--- config.mk ---
export PLATFORM = asap7
export DESIGN_NAME = wireframe_fb_arbiter
export DESIGN_NICKNAME = d
export VERILOG_FILES = /design/src/rtl/wireframe_fb_arbiter.sv
export SDC_FILE = /design/constraint.sdc
export NUM_CORES = 1
export LEC_CHECK = 0
export ABC_AREA = 1
export BUFFER_PORTS_ARGS = -buffer_cell BUFx2_ASAP7_75t_R
export CELL_PAD_IN_SITES_DETAIL_PLACEMENT = 1
export CELL_PAD_IN_SITES_GLOBAL_PLACEMENT = 2
export CORE_MARGIN = 3
export CORE_UTILIZATION = 34
export CORNER = BC
export CTS_CLUSTER_SIZE = 8
export DETAILED_ROUTE_END_ITERATION = 7
export GPL_TIMING_DRIVEN = 0
export PLACE_DENSITY_LB_ADDON = 0.1
export RECOVER_POWER = 50
export SLEW_MARGIN = 25
export SYNTH_ARGS = -nofsm -noshare
export SYNTH_HDL_FRONTEND = slang
export SYNTH_SLANG_ARGS = --single-unit
--- constraint.sdc ---
# times in ps, capacitances in fF
create_clock -name clk -period 235 [get_ports clk]
set_input_delay 47 -clock clk [delete_from_list [all_inputs] [get_ports clk]]
set_output_delay 47 -clock clk [all_outputs]
set_load 1 [all_outputs]
--- src/rtl/wireframe_fb_arbiter.sv ---
// wireframe_fb_arbiter
//
// Shares the single port of the 1-bit wireframe framebuffer SRAM between three requesters.
// Fixed priority: scanout read > full-frame clear engine > rasterizer pixel write.
//
// Optional build macro: WFB_ARB_PERF_EN adds the px_stall_cnt output, a saturating count of
// cycles where the rasterizer wanted to write but was held off.
//
// Ports:
//   clk, n_rst                 clock (rising edge), asynchronous active-low reset
//   clear_req                  single-cycle request to zero the whole frame
//   clear_busy, clear_done     clear engine active / one-cycle completion pulse
//   px_valid/px_addr/px_data   rasterizer write request; px_ready is the accept handshake
//   scan_valid/scan_addr       scanout read request, always granted
//   scan_data/scan_data_valid  read result, one cycle after scan_valid
//   sram_write_en/data_in/addr SRAM port controls (owned by this block)
//   sram_data_out              SRAM read data, one-cycle latency
//   px_stall_cnt               (WFB_ARB_PERF_EN only) stalled-write cycle count

module wireframe_fb_arbiter #(
    parameter int unsigned ADDR_WIDTH = 19,
    parameter int unsigned FB_PIXELS  = 640 * 480
) (
    input  logic                  clk,
    input  logic                  n_rst,
    input  logic                  clear_req,
    output logic                  clear_busy,
    output logic                  clear_done,
    input  logic                  px_valid,
    input  logic [ADDR_WIDTH-1:0] px_addr,
    input  logic                  px_data,
    output logic                  px_ready,
    input  logic                  scan_valid,
    input  logic [ADDR_WIDTH-1:0] scan_addr,
    output logic                  scan_data,
    output logic                  scan_data_valid,
    output logic                  sram_write_en,
    output logic                  sram_data_in,
    output logic [ADDR_WIDTH-1:0] sram_addr,
    input  logic                  sram_data_out
`ifdef WFB_ARB_PERF_EN
    ,
    output logic [31:0]           px_stall_cnt
`endif
);

    // Compared at ADDR_WIDTH bits so the clear counter stops exactly at the last pixel.
    localparam logic [ADDR_WIDTH-1:0] LastAddr = ADDR_WIDTH'(FB_PIXELS - 1);
    // One extra bit so FB_PIXELS itself is representable for the range checks.
    localparam logic [ADDR_WIDTH:0]   FbLimit  = (ADDR_WIDTH + 1)'(FB_PIXELS);

    typedef enum logic [0:0] {
        StIdle,
        StClear
    } state_e;

    state_e                state_q;
    logic [ADDR_WIDTH-1:0] clear_cnt_q;
    logic                  clear_done_q;
    logic                  scan_valid_q;
    logic                  scan_oor_q;
    logic                  px_in_range;
    logic                  scan_in_range;

    assign px_in_range   = {1'b0, px_addr} < FbLimit;
    assign scan_in_range = {1'b0, scan_addr} < FbLimit;

    // Clear FSM. The counter only advances on cycles where the clear owns the port.
    always_ff @(posedge clk or negedge n_rst) begin
        if (!n_rst) begin
            state_q      <= StIdle;
            clear_cnt_q  <= '0;
            clear_done_q <= 1'b0;
        end else begin
            clear_done_q <= 1'b0;
            unique case (state_q)
                StIdle: begin
                    if (clear_req) begin
                        state_q     <= StClear;
                        clear_cnt_q <= '0;
                    end
                end
                StClear: begin
                    if (!scan_valid) begin
                        if (clear_cnt_q == LastAddr) begin
                            state_q      <= StIdle;
                            clear_done_q <= 1'b1;
                        end else begin
                            clear_cnt_q <= clear_cnt_q + 1'b1;
                        end
                    end
                end
                default: state_q <= StIdle;
            endcase
        end
    end

    assign clear_busy = (state_q == StClear);
    assign clear_done = clear_done_q;

    // Scanout return path: the SRAM answers one cycle later, so remember whether the
    // request was valid and whether it fell outside the frame.
    always_ff @(posedge clk or negedge n_rst) begin
        if (!n_rst) begin
            scan_valid_q <= 1'b0;
            scan_oor_q   <= 1'b0;
        end else begin
            scan_valid_q <= scan_valid;
            scan_oor_q   <= scan_valid && !scan_in_range;
        end
    end

    assign scan_data_valid = scan_valid_q;
    assign scan_data       = scan_valid_q && !scan_oor_q && sram_data_out;

    // Port grant. Gated by n_rst so the SRAM sees an idle port while reset is held.
    always_comb begin
        sram_write_en = 1'b0;
        sram_data_in  = 1'b0;
        sram_addr     = '0;
        px_ready      = 1'b0;
        if (n_rst) begin
            px_ready = !scan_valid && (state_q == StIdle);
            if (scan_valid) begin
                sram_addr = scan_addr;
            end else if (state_q == StClear) begin
                sram_addr     = clear_cnt_q;
                sram_write_en = 1'b1;
            end else if (px_valid) begin
                // Out-of-range writes are still handshaken, just never reach the SRAM.
                sram_addr     = px_addr;
                sram_data_in  = px_data;
                sram_write_en = px_in_range;
            end
        end
    end

`ifdef WFB_ARB_PERF_EN
    logic [31:0] stall_cnt_q;

    always_ff @(posedge clk or negedge n_rst) begin
        if (!n_rst) begin
            stall_cnt_q <= '0;
        end else if ((state_q == StIdle) && clear_req) begin
            stall_cnt_q <= '0;
        end else if (px_valid && !px_ready && (stall_cnt_q != 32'hFFFF_FFFF)) begin
            stall_cnt_q <= stall_cnt_q + 32'd1;
        end
    end

    assign px_stall_cnt = stall_cnt_q;
`endif

endmodule

; Word level (Yosys, flattened, before mapping)
; Index checks and enable logic that the tools add are counted.
[totals]
register_bits = 23
inputBits = 45
out_inout_bits = 26
elab_cells = 45
[op_classes]
addsub = 1
order_cmp = 2
n_eq_ne = 4
n_mux = 24
n_bitwise = 1
reduce_logical = 8
[op_table]
columns = cell, count
row1 = $mux 19, 7
row2 = $lt 19x19->1 const B, 2
row3 = $pmux 19 s2, 1
row4 = $add 19x1->19 const B, 1
row5 = $eq 19x19->1 const B, 1
row6 = $mux 1, 15
row7 = $ne 2x2->1 const B, 3
row8 = $logic_and 1x1->1, 4
row9 = $logic_not 1->1, 3
row10 = $reduce_and 3->1, 1
row11 = $pmux 1 s2, 1
row12 = $not 1->1, 1

; Longest topological paths before layout
; Gate-level depths: netlist (run 1).
[depth]
word_depth = 5
mapped_depth = 10
mapped_depth_nobuf = 8

; Worst setup path after synthesis (run 1)
; No wires, ideal clock.
[synth_timing]
kind = reg2reg
start = register clear_cnt_q[1]
end = register clear_cnt_q[10]
setup_time_ps = 15.0
arrival_time_ps = 201.7
t_required_ps = 220.0
slack_ps = 18.3
stages_incl_launch_ff = 10
n_path_buf = 1
synth_period_minus_slack_ps = 216.7
cell_sequence = DFFASRHQNx1 -> NOR2x2 -> NAND2x2 -> NOR2x2 -> NAND2x2 -> OAI21x1 -> NAND2x2 -> BUFx6f -> NAND2x2 -> NAND2x2
[synth_via]
elab_chain_len = 4
word_cells_on_any_way = 7
cone_classes = add/sub (1) / eq/ne (2) / mux (3) / reduce/logical (1)
[synth_rtl]
columns = item, line
row1 = from (decl), 58  ; logic [ADDR_WIDTH-1:0] clear_cnt_q;
row2 = from (signal assigned), 89  ; clear_cnt_q <= clear_cnt_q + 1'b1;
row3 = $add 19x1->19, 89
row4 = $mux 19, 85  ; if (clear_cnt_q == LastAddr) begin
row5 = $mux 19, 84  ; if (!scan_valid) begin
row6 = $pmux 19 s2, 76  ; unique case (state_q)
; Parallel ways exist; a longest one is shown, timed or not. The select of a mux whose other input is x is not followed.
; A chain may end at the register's enable or synchronous reset.

; Worst setup path after layout (run 1)
[layout_timing]
start = register state_q (netlist: clear_busy)
end = output sram_addr[1]
[layout_via]
elab_chain_len = 3
[layout_rtl]
columns = item, line
row1 = from (decl), 57  ; state_e state_q;
row2 = from (signal assigned), 71  ; state_q <= StIdle;
row3 = from (signal assigned), 79  ; state_q <= StClear;
row4 = from (signal assigned), 86  ; state_q <= StIdle;
row5 = $mux 19, 126  ; end else if (state_q == StClear) begin
row6 = $mux 19, 124  ; if (scan_valid) begin
row7 = $mux 19, 122  ; if (n_rst) begin
row8 = to (decl), 39  ; output logic [ADDR_WIDTH-1:0] sram_addr,
; Every way passes these cells.

==> results of run 1 <==
-- final cells by class --
class / count / share of cell area [%]
clock buffers: 4 / 1.001
repair buffers: 97 / 17.22
flip-flops and latches: 23 / 19.32
multi-input cells: 190 / 48.87
well taps: 70 / 4.522
inverters: 36 / 3.521
plain buffers: 16 / 3.327
tie cells: 23 / 2.229
-- placed cells by master, fill, tap and decap left out --
| cell | n |
|---|---|
| NOR2x1 | 31 |
| INVx2 | 1 |
| NAND2x2 | 10 |
| AOI21x1 | 15 |
| AO21x1 | 1 |
| INVx1 | 35 |
| BUFx2 | 67 |
| NAND3x1 | 15 |
| BUFx3 | 42 |
| AND2x2 | 8 |
| NOR3x2 | 1 |
| AO22x1 | 10 |
| DFFASRHQNx1 | 23 |
| NAND2x1 | 24 |
| AND2x4 | 1 |
| XOR2x2 | 4 |
| NOR3x1 | 5 |
| BUFx12 | 1 |
| AO32x1 | 19 |
| OAI21x1 | 21 |
| AND3x1 | 6 |
| BUFx4f | 3 |
| AO22x2 | 8 |
| NOR2x2 | 4 |
| TIEHIx1 | 23 |
| BUFx6f | 4 |
| OA21x2 | 7 |
-- registers in the layout, indices dropped and copies added, names as in the netlist --
register         cells
clear_cnt_q         19
clear_done           1
clear_busy           1
scan_oor_q           1
scan_data_valid      1
-- worst max path at each step --
stage                            to  slack (ps)  cells past startpoint
finish                 sram_addr[1]        -0.9                      6
global route           sram_addr[9]          -9                      6
CTS                   sram_addr[12]          -2                      6
detailed placement    sram_addr[13]          -5                      5
global placement      sram_addr[12]          -5                      5
floorplan           clear_cnt_q[10]          18                      9
-- what timing repair did --
item | 4_1_cts | 5_1_grt
hold buffers | 0 | 0
pin swaps | 3 | 7
gates resized for setup | 22 | 17
endpoints found under the setup margin | 26 | 33
gates cloned | 1 | 1
setup buffers | 13 | 12
-- logic make-up (layout without fill, tap and decap cells) --
logic type / Yosys count / in the layout
AOI/OAI and AO/OA: 81 / 81
xor gates and xnor gates: 4 / 4
DFF: 23 / 23
and+or+nand+nor: 105 / 105
other: 1 / 23
buffers and inverters: 52 / 153
-- layer usage --
layer  vias to the layer above  track usage, %  part of all wire [%]
M7                           -               0                     0
M6                           0               0                     0
M1                        1130               -                     -
M5                           2           2.304                   7.1
M4                          37           1.408                   8.8
M2                        1617           11.99                    43
M3                         138           8.456                    41
-- power breakdown --
part	leakage [uW]	switching (uW)	internal, uW
registers	0.00247	17.5	123
logic	0.0218	111	118
clock network	0.000359	50.5	46.6
total	0.0246	179	288
-- worst max-delay path, cell delays in order, from the launching register on --
cell and delay [ps]:
DFFASRHQNx1 50, NOR2x1 12, BUFx3 18, BUFx3 16, AO22x1 18, AO32x1 22
BUFx2 15
-- per-stage QoR --
step / instance area, um^2 / setup TNS, ps / total power, uW / cells / hold slack (ps)
after floorplan: 34.48 / 0 / 278.8 / 288 / 30.10
after global placement: 41.63 / -51.50 / 325.2 / 428 / 45.14
after detailed placement: 41.63 / -48.21 / 327.5 / 428 / 45.95
after CTS: 43.73 / -7.709 / 457.4 / 446 / 7.236
after global routing: 45.14 / -148.3 / 485.4 / 459 / 6.287
final: 45.14 / -2.755 / 467.1 / 459 / 8.239
==> impl_metrics.ini, run 1 <==
[pwr]
leakagePower_uw = 0.02459
ir_drop_mv = 2.575
p_per_area_nw_per_um2 = 10350

[synthesis]
synth-simple-area-share_pct = 34.80
yosysMostFrequentCell = INVx1
synth_fa_ha_area_share_pct = 0
synth-compound-area-share_pct = 28.58
synthArstFlopShare_pct = 100.0
synth_comb_area_leader = simple AND/OR/NAND/NOR gates
synth_area_um2 = 33.52
synth.largest_area_cell = DFFASRHQNx1
yosysSeqAreaShare_pct = 26.01
ys_warn_count = 1
netlist.area_leader.share_pct = 26.01
synth_xor_area_share_pct = 1.914
synth_commonest_cells = 36 x INVx1, 31 x NOR2x1, 24 x NAND2x1
yosys-top-cells-area = DFFASRHQNx1 26%, NOR2x1 8.1%, OAI21x1 7.3%
syn_area_per_cell_um2 = 0.1260
synth_seq_cells = 23
synth_cell_types = 23
ys.flop_type = DFFASRHQNx1
syn_inst = 266

[timing]
finalCritPeriodShare_pct = 100.4
tightestPinTransition_ps = 63.97
setup_viol = 4
max_freq_mhz = 4239
finalWorstSetupSlack_ps = -0.9297
min_period_ps = 235.9
slew_violations = 0
worst_clock_skew_ps = 4.160
relSlewSlack_pct = 80.01
finalHoldViolCount = 0
rsz0062_at_grt = yes

[floorplanning]
start_util_pct = 35.89
num_rows = 35
die_h_um = 15.93
die_width_um = 15.93
coreArea_um2 = 93.38
io_pins = 71
die_area_um2 = 253.7

[cells_and_area]
n_fill_cell = 678
nNetsFinal = 435
register_area_um2 = 8.719
drive_gt1_share_pct = 41.39
multiInputGateArea_um2 = 22.06
syn_to_final_growth_pct = 34.67
n_antenna_cell = 0
postLayoutCoreUtil_pct = 48.34

[placed_design]
numPortBuffers = 70
pre_cts_slack_ps = -4.825
hpwlAfterDp_um = 852.5
gp_congestion = 0.5352

[clock_tree]
clk_path_buf_depth = 2
clk_latency_ps = 38
cts_buffers = 3
cts_tree = built
clock_sinks = 23
clk_pin_slew_ps = 32
cts_root_buffer = BUFx2
htree_levels = 1

[global_route]
grt_pass1_vias = 2779
grt_max_degree = 27
grt_overflow = 0
grt_usage_pct = 4.933
grt_pass1_wl_mm = 1.574

[worst_setup_path]
required_ps = 188
cp-start-kind = register
crit_path_end_kind = output port
rr_worst_depth = 9
critPathArrivalTime_ps = 189
rr_endpoint = clear_cnt_q[11]
rr_startpoint = clear_cnt_q[9]
worstSetupPathType = register to output port
path_max_fanout = 4
r2r_setup_slack_ps = 9
critPathLaunch = clear_busy

[min_path]
hold-path-cell-count = 1
hp-class = primary input to register
hp-start = scan_valid
min_to = scan_data_valid

[drt]
vias_per_cell = 6.370
vias = 2924
drt-total-wl_mm = 1.072
firstDrtPassIters = 3
routedWlPerCell_um = 2.336
m4WireLength_um = 94
m3WireLength_um = 439
postRouteAntennaNets = 0
drc = 0
drtIter0Drc = 64
wl_m2_um = 462

[run]
cap_violations = 0

[status]
run_status = finished, violations left
violations = setup timing
Note: power is estimated with default switching activity, not from simulation.
==> run 2: changes to the inputs <==
--- a/config.mk
+++ b/config.mk
@@ -5,12 +5,11 @@
 export SDC_FILE = /design/constraint.sdc
 export NUM_CORES = 1
 export LEC_CHECK = 0
-export ABC_AREA = 1
 export BUFFER_PORTS_ARGS = -buffer_cell BUFx2_ASAP7_75t_R
 export CELL_PAD_IN_SITES_DETAIL_PLACEMENT = 1
 export CELL_PAD_IN_SITES_GLOBAL_PLACEMENT = 2
 export CORE_MARGIN = 3
-export CORE_UTILIZATION = 34
+export CORE_UTILIZATION = 31
 export CORNER = BC
 export CTS_CLUSTER_SIZE = 8
 export DETAILED_ROUTE_END_ITERATION = 7
==> run 2 against run 1 <==
  * The flow still finishes with violations (setup timing)
  * Critical path depth increased by 1
  * Register-to-register slack lost 4 ps
  * Final area decreased by 12%
  * Routed wire length decreased by 2.6%
  * Core utilization decreased by 2.6 points
  * Synthesized cell count fell by 12%
  * Global-route usage about the same
  * Clock power down 27%
  * Via count decreased by 2.6%
  * Worst setup slack worse by 4.8 ps
  * Area after synthesis down 17%
  * Flip-flop and latch count unchanged
  * Critical path type unchanged
  * Largest cell class unchanged
  * Largest power group unchanged
==> impl_metrics.ini, run 2 <==
[cells_and_area]
largest_register_ffs = 19
n_antenna_cell = 0
nNetsFinal = 397
regMostFlops = clear_cnt_q
stdcell_area_um2 = 39.69
final_common_cell = BUFx2
drive_gt1_share_pct = 43.59
syn_to_final_growth_pct = 41.92
layout_common_cells = 62 x BUFx2, 37 x BUFx3, 34 x INVx1
register_area_um2 = 8.719
n_fill_cell = 653
postLayoutCoreUtil_pct = 45.75
multiInputGateArea_um2 = 16.45

[global_route]
grt_use_m4_pct = 1.932
grt_overflow = 0
grt_most_used_layer = M2
grt_pass1_vias = 2534
grt_usage_pct = 4.920
grt_use_m2_pct = 12.48
grt_max_degree = 27
use_m3_pct = 7.971
grt_pass1_wl_mm = 1.522

[floorplanning]
die_area_um2 = 240.2
die_width_um = 15.50
io_pins = 71
start_util_pct = 32.23
die_h_um = 15.50
coreArea_um2 = 86.75
num_rows = 34

[timing]
finalHoldViolCount = 0
rsz0062_at_grt = yes
max_freq_mhz = 4154
tightestPinTransition_ps = 96.84
hold_slack_ps = 6.969
finalCritPeriodShare_pct = 102.4
relSlewSlack_pct = 69.74
finalWorstSetupSlack_ps = -5.705
slew_violations = 0
worst_clock_skew_ps = 3.504
totalNegativeSetupSlack_ps = -35.25
min_period_ps = 240.7
setup_viol = 18

[clock_tree]
cts_tree = built
clk_latency_ps = 37
cts_root_buffer = BUFx2
clk_path_buf_depth = 2
clk_pin_slew_ps = 31
cts_hold_buf = 0
cts_buffers = 3
clock_sinks = 23
htree_levels = 1

[synthesis]
synth_area_um2 = 27.96
syn_area_per_cell_um2 = 0.1195
synth_cell_types = 34
synth_seq_cells = 23
syn_inst = 234
ys_warn_count = 1
synthArstFlopShare_pct = 100.0
synth_commonest_cells = 35 x INVx1, 28 x AO21x1, 23 x DFFASRHQNx1
synth.largest_area_cell = DFFASRHQNx1
yosys-top-cells-area = DFFASRHQNx1 31%, AO32x1 9.2%, AO21x1 8.8%
netlist.area_leader.share_pct = 31.18
ys.flop_type = DFFASRHQNx1
yosysMostFrequentCell = INVx1
yosysSeqAreaShare_pct = 31.18

[worst_setup_path]
rr_endpoint = clear_cnt_q[14]
rr_startpoint = clear_cnt_q[2]
cp-start-kind = register
cpMaxStageDelayCell = DFFASRHQNx1
rr_worst_depth = 6
crit_path_end_kind = output port
worstSetupPathType = register to output port
cp_common_cell = BUFx6f
path_max_fanout = 6
critPathMaxStageDelay_ps = 46
critPathArrivalTime_ps = 194
r2r_setup_slack_ps = 5
critPathLaunch = clear_busy
required_ps = 188
cp_cell_sequence = BUFx6f, BUFx6f, BUFx12f, NOR2x2, AO21x1, AO32x1, BUFx3

[pwr]
ir_drop_mv = 3.363
p_sw_uw = 172.9
swShare_pct = 38.36
internal_power_uw = 277.8
power_frac_seq_pct = 36.8
combinationalPowerShare_pct = 47.4
p_per_area_nw_per_um2 = 11360
leakagePower_uw = 0.02319
clockPowerShare_pct = 15.8

[min_path]
hp-class = primary input to register
min_to = scan_data_valid
hold-path-cell-count = 1
hp-start = scan_valid

[placed_design]
placed_area_um2 = 36.01
pre_cts_slack_ps = -5.835
numPortBuffers = 70
hpwlAfterDp_um = 792.7
gp_congestion = 0.5148

[drt]
routedWlPerCell_um = 2.492
drtIter0Drc = 51
firstDrtPassIters = 3
drt-total-wl_mm = 1.044
vias = 2847
vias_per_cell = 6.795
postRouteAntennaNets = 0
drc = 0

[run]
cap_violations = 0

[status]
violations = setup timing
run_status = finished, violations left
==> run 2: through the flow <==
step           total power, uW  cells
2_1_floorplan            300.4    256
3_3_place_gp             353.1    394
3_5_place_dp             354.3    394
4_1_cts                  438.8    412
5_1_grt                  468.0    419
6_report                 450.7    419
==> run 2: cells by family after synthesis <==
| family | count (synthesis) | share of synthesized area, % |
|---|---|---|
| compound gates | 80 | 31.75 |
| flops | 23 | 31.18 |
| buf+inv | 54 | 11.37 |
| other cells | 1 | 0.1564 |
| simple gates | 76 | 25.55 |
==> run 2: worst max path at each step <==
stage	to	slack [ps]	cells past startpoint
2_1_floorplan	clear_cnt_q[14]	15	6
3_3_place_gp	clear_cnt_q[14]	-5	6
3_5_place_dp	clear_cnt_q[16]	-6	5
4_1_cts	sram_addr[5]	-4	7
5_1_grt	sram_addr[5]	-11	7
6_report	sram_addr[5]	-6	7
==> run 2: metal layers <==
metal / routed length [um] / up-vias
M1: - / 1074
M2: 478 / 1585
M3: 419 / 164
M4: 99 / 24
M5: 46 / 0
M6: 0 / 0
M7: 0 / -
==> run 2: worst max-delay path: cells and delay by family (launching register included) <==
kind	cells	cell delay [ps]
buf+inv	4	58
flops	1	46
compound gates	2	37
simple gates	1	10
==> run 2: repair_timing <==
action / CTS / global route
setup buffers: 11 / 7
cloned: 3 / 0
endpoints found under the setup margin: 33 / 25
resized for setup: 51 / 4
pin swaps: 19 / 3
==> run 2: power groups by stage <==
stage	Sequential, uW	Combinational [uW]	Clock [uW]
after floorplan	169	131	0
after global placement	174	179	0
after detailed placement	175	180	0
after CTS	167	200	71.7
after global routing	168	224	75.7
final	166	214	71.2
==> run 2: area by class of cell <==
cell class	count	area share [%]
Buffer	18	4.849
Clock buffer	4	0.7348
Inverter	36	4.151
Multi-Input combinational cell	156	41.44
Sequential cell	23	21.97
Tap cell	68	4.996
Tie cell	23	2.535
Timing Repair Buffer	91	19.32
